File: src/rtl/calc_pkg.sv
// calc_pkg: definitions shared by the calculator front end and calc_top.
//   - 4-bit command codes carried on the cmd interface
//   - keypad FSM state type
//   - keypad (row, col) to command code lookup
//   - lowest-index low row picker for the scan sample
package calc_pkg;

    localparam logic [3:0] CMD_ADD  = 4'b1010;
    localparam logic [3:0] CMD_SUB  = 4'b1011;
    localparam logic [3:0] CMD_MUL  = 4'b1100;
    localparam logic [3:0] CMD_CLR  = 4'b1101;
    localparam logic [3:0] CMD_EQ   = 4'b1110;
    localparam logic [3:0] CMD_IDLE = 4'b1111;

    typedef enum logic [1:0] {
        SCAN     = 2'd0,
        DEBOUNCE = 2'd1,
        HOLD     = 2'd2,
        RELEASE  = 2'd3
    } kp_state_t;

    // Key map; (3,3) is not wired to a command and maps to CMD_IDLE.
    function automatic logic [3:0] key_code(input logic [1:0] row, input logic [1:0] col);
        logic [3:0] code;
        code = CMD_IDLE;
        case ({row, col})
            4'b00_00: code = 4'd1;
            4'b00_01: code = 4'd2;
            4'b00_10: code = 4'd3;
            4'b00_11: code = CMD_ADD;
            4'b01_00: code = 4'd4;
            4'b01_01: code = 4'd5;
            4'b01_10: code = 4'd6;
            4'b01_11: code = CMD_SUB;
            4'b10_00: code = 4'd7;
            4'b10_01: code = 4'd8;
            4'b10_10: code = 4'd9;
            4'b10_11: code = CMD_MUL;
            4'b11_00: code = CMD_CLR;
            4'b11_01: code = 4'd0;
            4'b11_10: code = CMD_EQ;
            default:  code = CMD_IDLE;
        endcase
        return code;
    endfunction

    function automatic logic key_is_used(input logic [1:0] row, input logic [1:0] col);
        return !((row == 2'd3) && (col == 2'd3));
    endfunction

    // Rows are active-low; when several are low the lowest index wins.
    function automatic logic [1:0] first_low_row(input logic [3:0] rows);
        logic [1:0] idx;
        if (!rows[0])      idx = 2'd0;
        else if (!rows[1]) idx = 2'd1;
        else if (!rows[2]) idx = 2'd2;
        else               idx = 2'd3;
        return idx;
    endfunction

endpackage

File: src/rtl/key_sync.sv
// key_sync: WIDTH-bit two-flop synchronizer for asynchronous inputs.
// Synchronous active-high reset loads all-ones (the idle level of the
// pulled-up keypad rows).
//   i_clk   system clock
//   i_rst   synchronous active-high reset
//   i_d     asynchronous input bus
//   o_q     synchronized output bus
module key_sync #(
    parameter int WIDTH = 4
) (
    input  logic             i_clk,
    input  logic             i_rst,
    input  logic [WIDTH-1:0] i_d,
    output logic [WIDTH-1:0] o_q
);

    logic [WIDTH-1:0] r_meta;
    logic [WIDTH-1:0] r_sync;

    always_ff @(posedge i_clk) begin
        if (i_rst) begin
            r_meta <= '1;
            r_sync <= '1;
        end else begin
            r_meta <= i_d;
            r_sync <= r_meta;
        end
    end

    assign o_q = r_sync;

endmodule

File: src/rtl/keypad_cmd_encoder.sv
// keypad_cmd_encoder: scans a 4x4 active-low matrix keypad, debounces each
// press and release, and drives the 4-bit command code consumed by calc_top.
//   clock      system clock, rising edge
//   reset      synchronous active-high reset
//   row_in     keypad rows, active-low, asynchronous
//   col_out    keypad column drive, active-low one-hot
//   cmd        command code (IDLE_CMD when no key is accepted)
//   cmd_valid  one-cycle pulse when cmd takes a new key code
//   key_held   high while an accepted key is held
//
// state    | meaning
// ---------+----------------------------------------------------------
// SCAN     | rotate columns, sample rows on last cycle of each slot
// DEBOUNCE | column frozen, counting consecutive low samples of the row
// HOLD     | key accepted, cmd held, waiting for the row to read high
// RELEASE  | counting consecutive high samples before returning to idle
module keypad_cmd_encoder
    import calc_pkg::*;
#(
    parameter int         SCAN_DIV        = 4,
    parameter int         DEBOUNCE_CYCLES = 8,
    parameter logic [3:0] IDLE_CMD        = CMD_IDLE
) (
    input  logic       clock,
    input  logic       reset,
    input  logic [3:0] row_in,
    output logic [3:0] col_out,
    output logic [3:0] cmd,
    output logic       cmd_valid,
    output logic       key_held
);

    localparam int DIV_W = (SCAN_DIV > 1) ? $clog2(SCAN_DIV) : 1;
    localparam int CNT_W = $clog2(DEBOUNCE_CYCLES + 1);
    localparam logic [DIV_W-1:0] DIV_LAST = DIV_W'(SCAN_DIV - 1);
    localparam logic [CNT_W-1:0] CNT_DONE = CNT_W'(DEBOUNCE_CYCLES);
    localparam logic [CNT_W-1:0] CNT_ONE  = CNT_W'(1);

    logic [3:0]       w_row_s;
    logic             w_row_bit;
    logic [CNT_W-1:0] w_cnt_inc;

    kp_state_t        r_state,     w_state_nxt;
    logic [DIV_W-1:0] r_div,       w_div_nxt;
    logic [1:0]       r_col,       w_col_nxt;
    logic [1:0]       r_row,       w_row_nxt;
    logic [CNT_W-1:0] r_cnt,       w_cnt_nxt;
    logic [3:0]       r_cmd,       w_cmd_nxt;
    logic             r_cmd_valid, w_cmd_valid_nxt;
    logic             r_key_held,  w_key_held_nxt;

    key_sync #(.WIDTH(4)) u_row_sync (
        .i_clk (clock),
        .i_rst (reset),
        .i_d   (row_in),
        .o_q   (w_row_s)
    );

    assign w_row_bit = w_row_s[r_row];
    assign w_cnt_inc = r_cnt + CNT_ONE;

    always_ff @(posedge clock) begin
        if (reset) begin
            r_state     <= SCAN;
            r_div       <= '0;
            r_col       <= '0;
            r_row       <= '0;
            r_cnt       <= '0;
            r_cmd       <= IDLE_CMD;
            r_cmd_valid <= 1'b0;
            r_key_held  <= 1'b0;
        end else begin
            r_state     <= w_state_nxt;
            r_div       <= w_div_nxt;
            r_col       <= w_col_nxt;
            r_row       <= w_row_nxt;
            r_cnt       <= w_cnt_nxt;
            r_cmd       <= w_cmd_nxt;
            r_cmd_valid <= w_cmd_valid_nxt;
            r_key_held  <= w_key_held_nxt;
        end
    end

    always_comb begin
        w_state_nxt     = r_state;
        w_div_nxt       = r_div;
        w_col_nxt       = r_col;
        w_row_nxt       = r_row;
        w_cnt_nxt       = r_cnt;
        w_cmd_nxt       = r_cmd;
        w_cmd_valid_nxt = 1'b0;
        w_key_held_nxt  = r_key_held;

        unique case (r_state)
            SCAN: begin
                if (r_div == DIV_LAST) begin
                    w_div_nxt = '0;
                    if (w_row_s != 4'b1111) begin
                        // The scan sample is the first of the stable samples.
                        w_state_nxt = DEBOUNCE;
                        w_row_nxt   = first_low_row(w_row_s);
                        w_cnt_nxt   = CNT_ONE;
                    end else begin
                        w_col_nxt = r_col + 2'd1;
                    end
                end else begin
                    w_div_nxt = r_div + DIV_W'(1);
                end
            end

            DEBOUNCE: begin
                if (w_row_bit) begin
                    w_state_nxt = SCAN;
                    w_col_nxt   = r_col + 2'd1;
                    w_div_nxt   = '0;
                    w_cnt_nxt   = '0;
                end else if (w_cnt_inc == CNT_DONE) begin
                    w_state_nxt = HOLD;
                    w_cnt_nxt   = '0;
                    // The unused key walks through HOLD/RELEASE silently.
                    if (key_is_used(r_row, r_col)) begin
                        w_cmd_nxt       = key_code(r_row, r_col);
                        w_cmd_valid_nxt = 1'b1;
                        w_key_held_nxt  = 1'b1;
                    end
                end else begin
                    w_cnt_nxt = w_cnt_inc;
                end
            end

            HOLD: begin
                if (w_row_bit) begin
                    w_state_nxt = RELEASE;
                    w_cnt_nxt   = CNT_ONE;
                end
            end

            RELEASE: begin
                if (!w_row_bit) begin
                    w_state_nxt = HOLD;
                    w_cnt_nxt   = '0;
                end else if (w_cnt_inc == CNT_DONE) begin
                    w_state_nxt    = SCAN;
                    w_cmd_nxt      = IDLE_CMD;
                    w_key_held_nxt = 1'b0;
                    w_col_nxt      = '0;
                    w_div_nxt      = '0;
                    w_cnt_nxt      = '0;
                end else begin
                    w_cnt_nxt = w_cnt_inc;
                end
            end

            default: begin
                w_state_nxt = SCAN;
            end
        endcase
    end

    assign col_out   = ~(4'b0001 << r_col);
    assign cmd       = r_cmd;
    assign cmd_valid = r_cmd_valid;
    assign key_held  = r_key_held;

endmodule
File: config.mk
export PLATFORM = asap7
export DESIGN_NAME = keypad_cmd_encoder
export DESIGN_NICKNAME = d
export VERILOG_FILES = /design/src/rtl/calc_pkg.sv /design/src/rtl/key_sync.sv /design/src/rtl/keypad_cmd_encoder.sv
export SDC_FILE = /design/constraint.sdc
export NUM_CORES = 1
export LEC_CHECK = 0
export ABC_CLOCK_PERIOD_IN_PS = 257
export BUFFER_PORTS_ARGS = -buffer_cell BUFx2_ASAP7_75t_R
export CAP_MARGIN = 20
export CORE_MARGIN = 1
export CORE_UTILIZATION = 50
export CORNER = TC
export CTS_BUF_LIST = BUFx8_ASAP7_75t_R
export DETAILED_ROUTE_END_ITERATION = 16
export GPL_ROUTABILITY_DRIVEN = 0
export GPL_TIMING_DRIVEN = 0
export PLACE_DENSITY = 0.77
export SLEW_MARGIN = 20
export SYNTH_ARGS = -nofsm -noshare
export SYNTH_HDL_FRONTEND = slang
export SYNTH_HIERARCHICAL = 1
export SYNTH_MINIMUM_KEEP_SIZE = 0
export SYNTH_SLANG_ARGS = --single-unit
File: constraint.sdc
# times in ps, capacitances in fF
create_clock -name clock -period 257 [get_ports clock]
set_input_delay 12.85 -clock clock [delete_from_list [all_inputs] [get_ports clock]]
set_output_delay 12.85 -clock clock [all_outputs]
set_load 1 [all_outputs]
File: asap7_excerpts/config.mk
# From asap7/config.mk (excerpt)
# The design's config.mk overrides what is set with ?=.
export DONT_USE_CELLS          = *x1p*_ASAP7* *xp*_ASAP7*
export DONT_USE_CELLS          += SDF* ICG*
export PLACE_DENSITY ?= 0.60
export MIN_ROUTING_LAYER       ?= M2
export MIN_CLK_ROUTING_LAYER   ?= M4
export MAX_ROUTING_LAYER       ?= M7
File: asap7_excerpts/tech.lef
# From asap7/lef/asap7_tech_1x_201209.lef (excerpt)
LAYER M2
  TYPE ROUTING ;
  DIRECTION HORIZONTAL ;
  WIDTH 0.018 ;
  PITCH 0.045 0.036 ;
END M2
LAYER M3
  TYPE ROUTING ;
  DIRECTION VERTICAL ;
  PITCH 0.036 ;
  WIDTH 0.018 ;
END M3
LAYER M4
  TYPE ROUTING ;
  DIRECTION HORIZONTAL ;
  PITCH 0.048 ;
  WIDTH 0.024 ;
END M4
LAYER M5
  TYPE ROUTING ;
  DIRECTION VERTICAL ;
  PITCH 0.048 ;
  WIDTH 0.024 ;
END M5
LAYER M6
  TYPE ROUTING ;
  DIRECTION HORIZONTAL ;
  PITCH 0.064 ;
  WIDTH 0.032 ;
END M6
LAYER M7
  TYPE ROUTING ;
  DIRECTION VERTICAL ;
  PITCH 0.064 ;
  WIDTH 0.032 ;
  TYPE ROUTING ;
  DIRECTION VERTICAL ;
END M7
# From asap7/lef/asap7sc7p5t_28_R_1x_220121a.lef (excerpt)
SITE asap7sc7p5t
  CLASS CORE ;
  SIZE 0.054 BY 0.270 ;
END asap7sc7p5t
File: asap7_excerpts/setRC.tcl
# From asap7/setRC.tcl (excerpt)
# Resistance in kohm and capacitance in fF, per um of wire. Final timing uses extracted values instead.
set_layer_rc -layer M2 -resistance 4.62311E-02 -capacitance 1.84542E-01
set_layer_rc -layer M3 -resistance 3.63251E-02 -capacitance 1.53955E-01
set_layer_rc -layer M4 -resistance 2.03083E-02 -capacitance 1.89434E-01
set_layer_rc -layer M5 -resistance 1.93005E-02 -capacitance 1.71593E-01
set_layer_rc -layer M6 -resistance 1.18619E-02 -capacitance 1.76146E-01
set_layer_rc -layer M7 -resistance 1.25311E-02 -capacitance 1.47030E-01
set_wire_rc -signal -resistance 3.23151E-02 -capacitance 1.73323E-01
set_wire_rc -clock -resistance 5.13971E-02 -capacitance 1.44549E-01
File: asap7_excerpts/cells.lib
/* Excerpt of the cell library that the flow read, with its values unchanged. It holds, for a
   selection of cell families, the type with the most instances after synthesis (run 1). Some cells
   of the worst setup path after layout (run 1) are included. Delay tables are given for some arcs
   of that path, cut to the rows and columns near its slews and loads. Of an arc's conditions, only
   those that set its delay on the path are kept. Units and nominal conditions, the same in each
   file, are given once. Everything else is left out. */
/* asap7/lib/NLDM/asap7sc7p5t_AO_RVT_TT_nldm_211120.lib.gz */
library (asap7sc7p5t_AO_RVT_TT_nldm_211120) {
  delay_model : table_lookup;
  capacitive_load_unit (1,ff);
  leakage_power_unit : "1pW";
  time_unit : "1ps";
  voltage_unit : "1V";
  nom_temperature : 25;
  nom_voltage : 0.7;
  operating_conditions (PVT_0P7V_25C) {
    process : 1;
    temperature : 25;
    voltage : 0.7;
  }
  lu_table_template (delay_template_7x7_x1) {
    variable_1 : input_net_transition;
    variable_2 : total_output_net_capacitance;
  }
  cell (AO21x1_ASAP7_75t_R) {
    area : 0.08748;
    leakage_power () {
      value : 121.333;
    }
    pin (Y) {
      direction : output;
      function : "(A1 * A2) + (B)";
    }
    pin (A1) {
      direction : input;
      capacitance : 0.556025;
    }
    pin (A2) {
      direction : input;
      capacitance : 0.57002;
    }
    pin (B) {
      direction : input;
      capacitance : 0.570737;
    }
  }
  cell (AO222x2_ASAP7_75t_R) {
    area : 0.17496;
    pin (Y) {
      direction : output;
      function : "(A1 * A2) + (B1 * B2) + (C1 * C2)";
      timing () {
        related_pin : "B1";
        timing_sense : positive_unate;
        timing_type : combinational;
        when : "(A1 * !A2 * B2 * C1 * !C2)";
        cell_fall (delay_template_7x7_x1) {
          index_1 ("10, 20");
          index_2 ("1.44, 2.88");
          values ( \
            "42.6379, 47.0322", \
            "44.9632, 49.3384" \
          );
        }
      }
    }
    pin (A1) {
      direction : input;
      capacitance : 0.547959;
    }
    pin (A2) {
      direction : input;
      capacitance : 0.514666;
    }
    pin (B1) {
      direction : input;
      capacitance : 0.544398;
    }
    pin (B2) {
      direction : input;
      capacitance : 0.499046;
    }
    pin (C1) {
      direction : input;
      capacitance : 0.589144;
    }
    pin (C2) {
      direction : input;
      capacitance : 0.545787;
    }
  }
}
/* asap7/lib/NLDM/asap7sc7p5t_INVBUF_RVT_TT_nldm_220122.lib.gz */
library (asap7sc7p5t_INVBUF_RVT_TT_nldm_211120) {
  lu_table_template (delay_template_7x7_x1) {
    variable_1 : input_net_transition;
    variable_2 : total_output_net_capacitance;
  }
  cell (BUFx6f_ASAP7_75t_R) {
    area : 0.1458;
    pin (Y) {
      direction : output;
      function : "A";
      timing () {
        related_pin : "A";
        timing_sense : positive_unate;
        timing_type : combinational;
        cell_fall (delay_template_7x7_x1) {
          index_1 ("10, 20, 40");
          index_2 ("2.88, 5.76, 11.52");
          values ( \
            "17.6858, 19.9362, 23.7036", \
            "21.2604, 23.4789, 27.2467", \
            "27.2737, 29.6023, 33.501" \
          );
        }
      }
    }
    pin (A) {
      direction : input;
      capacitance : 1.20287;
    }
  }
  cell (INVx1_ASAP7_75t_R) {
    area : 0.04374;
    leakage_power () {
      value : 51.1588;
    }
    pin (Y) {
      direction : output;
      function : "!A";
    }
    pin (A) {
      direction : input;
      capacitance : 0.619928;
    }
  }
  cell (INVx2_ASAP7_75t_R) {
    area : 0.05832;
    pin (Y) {
      direction : output;
      function : "!A";
      timing () {
        related_pin : "A";
        timing_sense : negative_unate;
        timing_type : combinational;
        cell_fall (delay_template_7x7_x1) {
          index_1 ("20, 40, 80");
          index_2 ("1.44, 2.88");
          values ( \
            "9.59509, 12.9774", \
            "12.5998, 17.2747", \
            "16.4394, 22.9061" \
          );
        }
      }
    }
    pin (A) {
      direction : input;
      capacitance : 1.19281;
    }
  }
}
/* asap7/lib/NLDM/asap7sc7p5t_OA_RVT_TT_nldm_211120.lib.gz */
library (asap7sc7p5t_OA_RVT_TT_nldm_211120) {
  lu_table_template (delay_template_7x7_x1) {
    variable_1 : input_net_transition;
    variable_2 : total_output_net_capacitance;
  }
  cell (OA211x2_ASAP7_75t_R) {
    area : 0.11664;
    leakage_power () {
      value : 158.446;
    }
    pin (Y) {
      direction : output;
      function : "(A1 * B * C) + (A2 * B * C)";
      timing () {
        related_pin : "C";
        timing_sense : positive_unate;
        timing_type : combinational;
        when : "(A1 * A2 * B)";
        cell_fall (delay_template_7x7_x1) {
          index_1 ("10, 20");
          index_2 ("1.44, 2.88, 5.76");
          values ( \
            "38.6479, 42.7264, 49.1665", \
            "42.104, 46.1781, 52.5883" \
          );
        }
      }
    }
    pin (A1) {
      direction : input;
      capacitance : 0.488092;
    }
    pin (A2) {
      direction : input;
      capacitance : 0.516908;
    }
    pin (B) {
      direction : input;
      capacitance : 0.393812;
    }
    pin (C) {
      direction : input;
      capacitance : 0.404454;
    }
  }
}
/* asap7/lib/NLDM/asap7sc7p5t_SEQ_RVT_TT_nldm_220123.lib */
library (asap7sc7p5t_SEQ_RVT_TT_nldm_220123) {
  cell (DFFHQNx1_ASAP7_75t_R) {
    area : 0.2916;
    leakage_power () {
      value : 229.737;
    }
    pin (QN) {
      direction : output;
      function : "IQN";
    }
    pin (CLK) {
      direction : input;
      capacitance : 0.474736;
    }
    pin (D) {
      direction : input;
      capacitance : 0.558822;
    }
    ff (IQN,IQNN) {
      clocked_on : "CLK";
      next_state : "!D";
    }
  }
}
---- After elaboration in Yosys (flattened, before gate mapping) ----
Memory sizes are Yosys's and may differ from the RTL's.
Index checks and enable logic that the tools add are counted.
storage, ports and cells
  output and inout bits ................... 10
  ROM bits ................................ 64
  bits in registers ....................... 26
  bits of input ports ..................... 6
  memories kept ........................... 1
  word-level logic and storage cells ...... 91
operators by class
  reductions and logical operators ........ 11
  order comparisons ....................... 1
  muxes and demuxes ....................... 41
  shift operators ......................... 1
  bitwise logic cells ..................... 3
  equality and inequality tests ........... 20
  $add $sub $neg .......................... 3
memories
  memory            words  width  rd ports  clocked after memory_dff  write ports  line            source
  (name not given)  16     4      1         0                         0            calc_pkg.sv:26  case ({row, col})
operators by type and width
  kind                   count
  $mux W4                11
  $mux W2                15
  $ne A2 B2 Y1 const B   10
  $pmux W4 S4            1
  $pmux W2 S3            2
  $reduce_and A6 Y1      2
  $eq A2 B2 Y1 const B   5
  $mux W1                8
  $pmux W2 S4            1
  $pmux W4 S2            1
  $ne A3 B3 Y1 const B   2
  $reduce_and A3 Y1      2
  $reduce_and A5 Y1      1
  $add A2 B1 Y2 const B  2
  $add A4 B1 Y4 const B  1
  $eq A4 B4 Y1 const B   1
  $ne A4 B4 Y1 const B   1
  $not A4 Y4             1
  $reduce_and A4 Y1      1
  $reduce_or A4 Y1       1
  $shl A1 B2 Y4 const A  1
  $lt A2 B3 Y1 const B   1
  $reduce_bool A3 Y1     1
  $bmux W1 S2            1
  other kinds (6)        7

---- Longest topological paths before layout ----
Gate-level depths: netlist (run 1).
  depth in word-level cells ............... 6
  mapped depth ............................ 7
  mapped depth without buffers ............ 6

---- Modules after synthesis ----
The synthesis (run 1) kept the hierarchy.
by module, submodules not included
  module              cells an instance  sequential area each (µm²)  times used  area an instance (µm²)
  keypad_cmd_encoder  158                5.249                       1           18.458
  key_sync            21                 2.333                       1           3.528

---- Worst setup path before layout (run 1) ----
Ideal clock, no wire load.
  path type ............................... reg2reg
  start point ............................. register r_row[0]
  end point ............................... register r_cnt[1]
  library setup time ...................... 6.8 ps
  stages on the path, launching flop included .. 7
  required time ........................... 250.2 ps
  setup slack ............................. -2.5 ps
  data arrival time ....................... 252.7 ps
  period minus slack after synthesis ...... 259.5 ps
  buffers on the path ..................... 1
  cell sequence ........................... DFFHQNx1 -> INVx1 -> OA211x2 -> BUFx6f -> OR3x1 -> AND2x2 -> AO222x2
on the way
  longest elaborated chain between the ends .. 4
  elaborated cells on any way between the ends .. 7
  those cells by class .................... 1 x eq/ne; 5 x mux; 1 x reduce/logical
RTL lines
  what                                              line                       source
  start: declaration                                keypad_cmd_encoder.sv:46   logic [1:0] r_row, w_row_nxt;
  start signal: assignment                          keypad_cmd_encoder.sv:76   r_row <= w_row_nxt;
  $bmux W1 S2 (*)                                   keypad_cmd_encoder.sv:59   assign w_row_bit = w_row_s[r_row];
  $mux W1 (not written as such) (*)                 keypad_cmd_encoder.sv:59
  $mux W4, or another cell as far along             keypad_cmd_encoder.sv:139  if (!w_row_bit) begin
  $pmux W4 S4 or $reduce_and A3 Y1 (tied branches)  -
  end signal: assignment                            keypad_cmd_encoder.sv:77   r_cnt <= w_cnt_nxt;
  end: declaration                                  keypad_cmd_encoder.sv:47   logic [CNT_W-1:0] r_cnt, w_cnt_nxt;
Mark *: on every way between the ends. The rest lies on a longest branch, timed or not. The select of a mux whose other input is x is not followed.
A chain may end at the register's enable or synchronous reset.

---- Worst setup path in the final report (run 1) ----
Same ends and word-level chain as after synthesis.

---- The excerpt's cells in the synthesized netlist (run 1) ----
cells by type
  cell type         count  area of all instances (µm²)
  INVx1             27     1.181
  DFFHQNx1          26     7.582
  OA211x2           13     1.516
  AO21x1            13     1.137
  BUFx6f            4      0.583
  AO222x2           1      0.175
  other types (25)  95     9.812
  total             179    21.987

---- Slew, load and delay along the final worst setup path (run 1) ----
With extracted wires. A load is pins plus wire; the timer also models wire resistance, so a delay can differ from the table's value at that load.
start of the path
  path type ............................... reg2reg
  launch clock arrival .................... 46.3 ps
arc by arc
  cell type  pins     edge in and out  wire delay to the input (ps)  input slew (ps)  fanout  load capacitance (fF)  cell delay (ps)
  DFFHQNx1   CLK->QN  rise->rise       0.0                           19.4             4       3.61                   67.7
  INVx2      A->Y     rise->fall       0.4                           44.2             3       1.93                   14.6
  OA211x2    C->Y     fall->fall       0.1                           16.6             2       2.04                   42.6
  BUFx6f     A->Y     fall->fall       0.2                           17.7             7       7.70                   23.4
  OR3x1      B->Y     fall->fall       1.5                           15.0             2       1.65                   34.2
  AND2x2     B->Y     fall->fall       0.1                           18.5             3       2.03                   25.0
  AO222x2    B1->Y    fall->fall       0.2                           12.2             1       0.62                   40.7
at the end point
  data arrival time ....................... 296.9 ps
  required time ........................... 299.5 ps
  setup slack ............................. 2.6 ps

==> summary.md, run 1 <==
| Metric | Value |
|---|---|
| Outcome | finished clean |
| Req. time, crit path | 300 ps |
| Fmax | 3.93 GHz |
| PwrDens | 9410 mW/mm2 |
| Post-Route WL | 382 um |
| Critical path depth in cells | 6 |
| Core Area | 42.7 um2 |
| R2r endpoint | r_cnt[1]$_SDFFE_PP0P_ |
| Pre-CTS setup slack | -18.0 ps |
| Fin Setup TNS | 0 ps |
| Final clock skew | 3.11 ps |
| GRT overflow | 0 |
| IO Port Bufs | 15 |
| Initial Utilization | 51.5% |
| Total GRT Usage | 6.46% |
| Seq/Total Area, Yosys | 34.5% |
| Die H | 8.63 um |
| Die area | 74.5 um2 |
| Mapped Area | 22.0 um2 |
| Crit path cell chain | INVx2 -> OA211x2 -> BUFx6f -> OR3x1 -> AND2x2 -> AO222x2 |
| Routed Antenna Nets | 0 |
| Initial DRC Count | 53 |
| Clock tree from TritonCTS | built |
| First-pass GRT wire length | 638 um |
| Crit path kind | reg -> reg |
| Crit path max fanout | 7 |
| Top cells by area, synth | DFFHQNx1 (34%), OA211x2 (6.9%), INVx1 (5.4%) |
| Final period util | 99.0% |
| # IOs | 16 |
| Residual DRC | 0 |
| Via count | 1641 |
| Share of layout cells above drive strength 1 | 44.9% |
| Number of global-route vias before repair | 1506 |
| R2r setup slk | 3 ps |
| Crit. End Element | flip-flop |
| H-tree depth | 1 |
| Top cell family by delay on the critical path | compound AO/OA/AOI/OAI gates |
| Fin cells | 262 |
| Via-to-Cell Ratio | 6.26 |
| Setup crit start kind | flip-flop |
| CTS buffer count | 3 |
| Clock Tree Buf Depth | 2 |
| Mapped Cells | 179 |
| Detailed placer's ending HPWL | 285 um |
| Largest net degree at the start of global routing | 15 |
| Die width | 8.63 um |
| FP Rows | 24 |
| Ant diodes | 0 |
| Most frequent cells in the layout | BUFx2 (27), INVx1 (26), DFFHQNx1 (26) |
| Max_cap viols | 0 |
| Final setup fails | 0 |
| Mean Syn Cell Area | 0.123 um2 |
| Worst path slowest cell | DFFHQNx1 |
| Pin slew with the least headroom to its limit | 75.3 ps |
| Clock slew at reported path FFs | 20 ps |
| Count of different cell masters after synthesis | 31 |
| Crit path DAT | 297 ps |
| Layout Nets | 221 |
| Hold path start | row_in[1] |
| Final hold vios | 0 |
| Max VDD drop | 4.00 mV |
| Hold slack | 3.42 ps |
| Worst setup path startpoint | r_row[0]$_SDFFE_PP0P_ |
| Post-synthesis register bit count | 26 |
| Routed WL per cell | 1.46 um |
| Area delta synth->final | 21.8% |
| Final WS setup | 2.61 ps |
| DR pass1 iterations | 4 |
| Placed Instances | 242 |
| WP buf/inv | 2 |
| R2r worst-path depth | 6 |
| Area leader, netlist | DFFHQNx1 |
| Root buffer cell | BUFx8 |
| Fin util | 62.7% |
| Area share of the largest cell type after synthesis | 34.5% |
| # clock sinks | 26 |
| Most common cell after layout, fill and taps aside | BUFx2 |
| Hold WC Path Type | in -> reg |
| Post-layout min period | 254 ps |
| Setup crit end | r_cnt[1]$_SDFFE_PP0P_ |
| Worst-Skew Late Latency | 47 ps |
| RR Startpoint | r_row[0]$_SDFFE_PP0P_ |
| Slew Viols, Final | 0 |
| Leakage | 0.0281 uW |
| RSZ-0062 raised after global routing | yes |
| Slew headroom | 76.5% |
| Crit-path max cell delay | 68 ps |
| Net Count, Synth | 185 |
| Yosys warnings | 33 |
==> cell usage after synthesis <==
library cell / count
BUFx5: 1
AND5x1: 1
BUFx2: 7
OAI22x1: 1
OR3x1: 5
BUFx6f: 4
OR2x2: 6
OA211x2: 13
AND2x2: 5
AO221x2: 2
INVx1: 27
OR4x1: 5
AO21x2: 1
XNOR2x2: 2
AO32x1: 4
AO221x1: 1
OAI21x1: 1
NOR3x1: 3
NAND2x2: 4
OR4x2: 1
AOI21x1: 2
DFFHQNx1: 26
OA221x2: 1
NAND2x1: 13
AND3x1: 6
INVx4: 1
AO222x2: 1
AND4x1: 6
AO21x1: 13
NOR2x1: 7
OA21x2: 9
==> sequential cells by signal, indices dropped and copies added (netlist names), 2 cells and up <==
name and flops:
r_col 2, r_cnt 4, u_row_sync/r_meta 4, u_row_sync/o_q 4
cmd 4, r_state 2, r_row 2, r_div 2
==> through the flow <==
stage	power (uW)	cell area (um2)
after floorplan	157	22.0
after global placement	161	24.5
after detailed placement	162	24.5
after CTS	250	25.8
after global routing	257	26.8
final	252	26.8
==> worst min-delay path, cell delays in order <==
cell,delay (ps)
BUFx2,15
BUFx2,17
OR2x2,21
==> routing by layer <==
layer | GRT usage (%) | routed length (um) | vias to the layer above
M7 | 0 | 0 | -
M6 | 0 | 0 | 0
M5 | 1.20 | 4 | 0
M4 | 1.91 | 24 | 7
M3 | 14.4 | 211 | 72
M2 | 13.4 | 142 | 874
M1 | - | - | 688
==> cells by family after synthesis <==
group	synth area share, %
and+or+nand+nor	27.7
AOI/OAI and AO/OA	25.1
buffers and inverters	11.3
DFF	34.5
xor gates and xnor gates	1.46
==> final cells by class <==
type	instances	area [um2]
sequential	26	7.58
inverter	28	1.28
buffer	12	1.21
tap	48	1.40
clock buffer	4	0.700
timing repair buffer	31	2.54
multi-input combinational	113	12.1
fill	233	15.9
==> what timing repair did <==
item,4_1_cts,5_1_grt
hold buffers,5,0
resized for setup,1,4
endpoints found under the setup margin,11,9
pin swaps,0,8
setup buffers,3,8
endpoints found under the hold margin,8,0
==> report_power, final <==
part           internal [uW]  total, uW  switching, uW
Combinational           18.2       35.7           17.5
Clock                   52.9       90.2           37.3
Sequential               123        126           2.85
Total                    194        252           57.6
==> worst min-delay path by stage <==
stage | endpoint | slack (ps) | cells after the start
finish | u_row_sync/r_meta[1]$_SDFF_PP1_ | 3 | 3
global route | u_row_sync/r_meta[0]$_SDFF_PP1_ | 5 | 3
CTS | u_row_sync/r_meta[0]$_SDFF_PP1_ | 5 | 3
detailed placement | u_row_sync/r_meta[0]$_SDFF_PP1_ | 39 | 2
global placement | u_row_sync/r_meta[3]$_SDFF_PP1_ | 39 | 2
floorplan | u_row_sync/o_q[0]$_SDFF_PP1_ | 17 | 2
Note: power is estimated with default switching activity, not from simulation.
==> run 2: changes to the inputs <==
--- a/config.mk
+++ b/config.mk
@@ -7,15 +7,16 @@
 export LEC_CHECK = 0
 export ABC_CLOCK_PERIOD_IN_PS = 257
 export BUFFER_PORTS_ARGS = -buffer_cell BUFx2_ASAP7_75t_R
-export CAP_MARGIN = 20
+export CELL_PAD_IN_SITES_DETAIL_PLACEMENT = 1
+export CELL_PAD_IN_SITES_GLOBAL_PLACEMENT = 2
 export CORE_MARGIN = 1
-export CORE_UTILIZATION = 50
+export CORE_UTILIZATION = 36
 export CORNER = TC
 export CTS_BUF_LIST = BUFx8_ASAP7_75t_R
 export DETAILED_ROUTE_END_ITERATION = 16
 export GPL_ROUTABILITY_DRIVEN = 0
 export GPL_TIMING_DRIVEN = 0
-export PLACE_DENSITY = 0.77
+export PLACE_DENSITY = 0.84
 export SLEW_MARGIN = 20
 export SYNTH_ARGS = -nofsm -noshare
 export SYNTH_HDL_FRONTEND = slang
==> run 2 against run 1 <==
Compared with the run above: the flow now finishes with violations (negative setup slack); first-iteration DRC count is 11% lower; clock skew up 0.86 ps; sequential cell count unchanged; combinational power up 4%; final cell count increased by 3.4%; via count up 1.0%; clock power fell by 9.1%; utilization fell by 17 points; critical path depth unchanged; hold slack improved by 6.5 ps; routed wire length up 14%; largest cell class unchanged; highest routed layer unchanged.
==> summary.md, run 2 (synthesis gave the netlist of run 1 again) <==
| Metric | Value |
|---|---|
| Crit path DAT | 301 ps |
| DR pass1 iterations | 2 |
| Multi-input gate area | 12.1 um2 |
| Die H | 9.81 um |
| Number of global-route vias before repair | 1673 |
| Worst-Skew Late Latency | 48 ps |
| Failing checks | negative setup slack |
| Final setup fails | 2 |
| Seq pwr share | 51.4% |
| Hold path start | reset |
| Die area | 96.3 um2 |
| Final clock skew | 3.97 ps |
| Slew Viols, Final | 0 |
| Crit path kind | reg -> reg |
| Initial Utilization | 37.4% |
| Fmax | 3.86 GHz |
| Total GRT Usage | 5.96% |
| Clock tree from TritonCTS | built |
| RSZ-0062 raised after global routing | yes |
| Hold-critical path depth | 4 |
| Area delta synth->final | 22.5% |
| Max VDD drop | 2.82 mV |
| Initial DRC Count | 47 |
| Largest net degree at the start of global routing | 16 |
| Most common cell after layout, fill and taps aside | BUFx2 |
| Setup crit start kind | flip-flop |
| Hold WC Path Type | in -> reg |
| Die width | 9.81 um |
| Storage element area | 7.60 um2 |
| Root buffer cell | BUFx8 |
| Logic pwr share | 15.1% |
| Leakage | 0.0277 uW |
| Post-layout min period | 259 ps |
| Clock slew at reported path FFs | 22 ps |
| Post-Route WL | 436 um |
| Overall power | 245 uW |
| CTS buffer count | 3 |
| Most frequent cells in the layout | BUFx2 (31), INVx1 (27), DFFHQNx1 (25) |
| # clock sinks | 26 |
| Crit path max fanout | 7 |
| Final hold vios | 0 |
| Clock Tree Buf Depth | 2 |
| Switching share of power | 25.0% |
| GRT overflow | 0 |
| Outcome | finished with violations |
| Routed WL per cell | 1.61 um |
| IO Port Bufs | 15 |
| FP Rows | 28 |
| RR Startpoint | r_row[0]$_SDFFE_PP0P_ |
| DR WL M4 | 21 um |
| Layout fillers | 413 |
| PwrDens | 9090 mW/mm2 |
| Slew headroom | 76.8% |
| First-pass GRT wire length | 754 um |
| Residual DRC | 0 |
| Via-to-Cell Ratio | 6.12 |
| R2r worst-path depth | 6 |
| Crit. End Element | flip-flop |
| Detailed placer's ending HPWL | 321 um |
| # IOs | 16 |
| Max_cap viols | 0 |
| Final period util | 101% |
| Share of layout cells above drive strength 1 | 45.1% |
| Worst setup path startpoint | r_row[0]$_SDFFE_PP0P_ |
| DRT M2 WL | 174 um |
| Core Area | 58.8 um2 |
| Pint | 184 uW |
| Pin slew with the least headroom to its limit | 74.4 ps |
| Fin Setup TNS | -3.43 ps |
| Final WS setup | -2.04 ps |
| Max layer used | M5 |
| Net Sw Power | 61.3 uW |
| Layout Nets | 222 |
| Clock network fraction of design power | 33.5% |
| Via count | 1658 |
| H-tree depth | 1 |
| Ant diodes | 0 |
| M3 wire length | 232 um |
| Req. time, crit path | 299 ps |
| Routed Antenna Nets | 0 |
-- run 2: changes by cell type in the layout (fill, tap and decap cells not counted), sizes merged --
cell  delta
INV      +1
-- run 2: final cells by class --
type | count | area share [%]
Multi-Input combinational cell | 113 | 44.8
Clock buffer | 3 | 1.95
Clock inverter | 1 | 0.271
Buffer | 12 | 4.49
Inverter | 28 | 4.71
Tap cell | 56 | 6.06
Sequential cell | 26 | 28.2
Timing Repair Buffer | 32 | 9.52
-- run 2: what timing repair did --
action,in CTS,in global routing
gates resized for setup,3,2
setup buffers,7,1
pin swaps,3,2
endpoints found under the setup margin,11,7
endpoints found under the hold margin,8,0
hold buffers,9,0
-- run 2: power by group through the flow --
| stage | clock (uW) | combinational, uW | sequential (uW) |
|---|---|---|---|
| 2_1_floorplan | 0 | 26.1 | 131 |
| 4_1_cts | 82.8 | 36.5 | 126 |
| 5_1_grt | 86.8 | 39.0 | 126 |
| 3_3_place_gp | 0 | 30.8 | 131 |
| 3_5_place_dp | 0 | 31.4 | 131 |
| 6_report | 82.0 | 37.0 | 126 |
-- run 2: critical path, stage by stage (launching register included) --
cell      delay [ps]
DFFHQNx2          65
BUFx3             24
OA211x2           40
BUFx6f            24
OR3x1             33
AND2x2            25
AO222x2           42
-- run 2: per-layer routing --
metal | track usage (%) | vias to the layer above
M7 | 0 | -
M6 | 0 | 0
M5 | 1.48 | 0
M4 | 1.84 | 9
M3 | 12.8 | 37
M2 | 12.5 | 922
M1 | - | 690
-- run 2: path summary, 6_finish.rpt --
check	endpoint	slack (ps)
setup / recovery	r_cnt[1]$_SDFFE_PP0P_	-2
setup reg to reg	r_cnt[1]$_SDFFE_PP0P_	-2
hold reg to reg	u_row_sync/o_q[2]$_SDFF_PP1_	50
hold / removal	u_row_sync/o_q[3]$_SDFF_PP1_	10
-- run 2: per-stage QoR --
stage / utilization [%] / setup slack, ps / instance area (um2) / hold slack [ps] / cells
6_report: 45.8 / -2.04 / 26.9 / 9.93 / 271
5_1_grt: 45.8 / -10.6 / 26.9 / 11.5 / 271
4_1_cts: 45.6 / 0.0286 / 26.8 / 12.3 / 270
3_5_place_dp: 42.0 / -20.1 / 24.7 / 39.5 / 250
3_3_place_gp: 42.0 / -15.6 / 24.7 / 39.2 / 250
2_1_floorplan: - / 1.55 / 22.0 / 16.8 / 179
==> run 3: changes to the inputs <==
==> constraint.sdc (replaced) <==
# times in ps, capacitances in fF
create_clock -name clock -period 257 [get_ports clock]
set_input_delay 51.4 -clock clock [delete_from_list [all_inputs] [get_ports clock]]
set_output_delay 51.4 -clock clock [all_outputs]
set_load 1 [all_outputs]
==> run 3 against run 2 <==
Compared with the run above: the flow still finishes with violations (negative setup slack); sequential cell count unchanged; total power decreased by 0.54%; clock power increased by 0.7%; register-to-register slack about the same; critical endpoint unchanged; largest power group unchanged.
==> summary.md, run 3 (synthesis gave the netlist of run 1 again) <==
| Metric | Value |
|---|---|
| Routed WL per cell | 1.63 um |
| IO Port Bufs | 15 |
| DP Area | 24.7 um2 |
| Clock tree from TritonCTS | built |
| M3 wire length | 225 um |
| Final Instance Area | 26.3 um2 |
| Layout fillers | 402 |
| Final clock skew | 2.65 ps |
| Crit path DAT | 301 ps |
| Fin util | 44.8% |
| Max layer used | M5 |
| Leakage | 0.0271 uW |
| Routed Antenna Nets | 0 |
| Req. time, crit path | 300 ps |
| Initial Utilization | 37.4% |
| Pin slew with the least headroom to its limit | 75.1 ps |
| Ant diodes | 0 |
| H-tree depth | 1 |
| GRT overflow | 0 |
| Most frequent cells in the layout | INVx1 (26), DFFHQNx1 (25), BUFx2 (21) |
| # clock sinks | 26 |
| Crit path max fanout | 7 |
| Total GRT Usage | 5.85% |
| First-pass GRT wire length | 739 um |
| RSZ-0062 raised after global routing | yes |
| Max_cap viols | 0 |
| Crit. End Element | flip-flop |
| Die area | 96.3 um2 |
| Layout Nets | 213 |
| Via count | 1656 |
| Hold slack | 25.2 ps |
| Residual DRC | 0 |
| Overall power | 244 uW |
| Hold WC Path Type | in -> reg |
| Crit path kind | reg -> reg |
| Clock slew at reported path FFs | 19 ps |
| Fmax | 3.87 GHz |
| Most common cell after layout, fill and taps aside | INVx1 |
| Area delta synth->final | 19.7% |
| Final WS setup | -1.08 ps |
| Final period util | 100% |
| Share of layout cells above drive strength 1 | 43.2% |
| FP Rows | 28 |
| Initial DRC Count | 35 |
| Post-layout min period | 258 ps |
| Final setup fails | 1 |
| DRT M2 WL | 170 um |
| Die H | 9.81 um |
| Root buffer cell | BUFx8 |
| DR pass1 iterations | 3 |
| Die width | 9.81 um |
| Post-Route WL | 428 um |
| Largest net degree at the start of global routing | 16 |
| Core Area | 58.8 um2 |
| Slew Viols, Final | 0 |
| Setup crit start kind | flip-flop |
| Worst-Skew Late Latency | 47 ps |
| CTS Hold Bufs | 0 |
| Number of global-route vias before repair | 1624 |
| Max VDD drop | 2.61 mV |
| CTS buffer count | 3 |
| R2r setup slk | -1 ps |
| Slew headroom | 76.5% |
| Failing checks | negative setup slack |
| Clock Tree Buf Depth | 2 |
| Detailed placer's ending HPWL | 321 um |
| DR WL M4 | 25 um |
| Final hold vios | 0 |
| # IOs | 16 |
| Via-to-Cell Ratio | 6.32 |
| Outcome | finished with violations |
| PwrDens | 9260 mW/mm2 |
## run 3: cell type report
class / instances / area [um2] / share of cell area (%)
multi-input combinational: 113 / 12.1 / 45.9
sequential: 26 / 7.60 / 28.9
timing repair buffer: 23 / 1.91 / 7.26
tap: 56 / 1.63 / 6.20
inverter: 28 / 1.28 / 4.88
buffer: 12 / 1.22 / 4.65
clock buffer: 3 / 0.525 / 1.99
clock inverter: 1 / 0.0729 / 0.277
## run 3: per-layer routing
layer  global-route usage [%]  vias up
M4                       1.76        9
M1                          -      672
M7                          0        -
M6                          0        0
M3                       12.3       53
M5                       1.48        0
M2                       12.6      922
## run 3: what timing repair did
action / in CTS / in global routing
setup endpoints to repair: 12 / 8
pin swaps: 3 / 4
gates resized for setup: 4 / 3
setup buffers: 7 / 1
## run 3: critical path: stages (launching register included)
cell and delay [ps]:
DFFHQNx2 64, BUFx3 24, OA211x2 40, BUFx6f 24, OR3x1 33, AND2x2 25
AO222x2 42
## run 3: worst paths after layout
kind | startpoint | to | depth (start not counted)
max reg2reg | r_row[0]$_SDFFE_PP0P_ | r_cnt[1]$_SDFFE_PP0P_ | 6
max | r_row[0]$_SDFFE_PP0P_ | r_cnt[1]$_SDFFE_PP0P_ | 6
min reg2reg | u_row_sync/r_meta[2]$_SDFF_PP1_ | u_row_sync/o_q[2]$_SDFF_PP1_ | 1
min | row_in[1] | u_row_sync/r_meta[1]$_SDFF_PP1_ | 2
## run 3: per-stage QoR
stage	instances	setup WS (ps)	TNS, ps
after floorplan	179	1.55	0
after CTS	261	0.0286	0
after global routing	262	-9.59	-28.3
after global placement	250	-15.6	-158
after detailed placement	250	-20.1	-212
final	262	-1.08	-1.08
## run 3: where the power goes
part	internal (uW)	switching, uW	leakage, uW
registers	123	2.81	0.00576
logic	17.3	17.6	0.0206
clock network	41.6	41.0	0.000793
total	182	61.4	0.0271
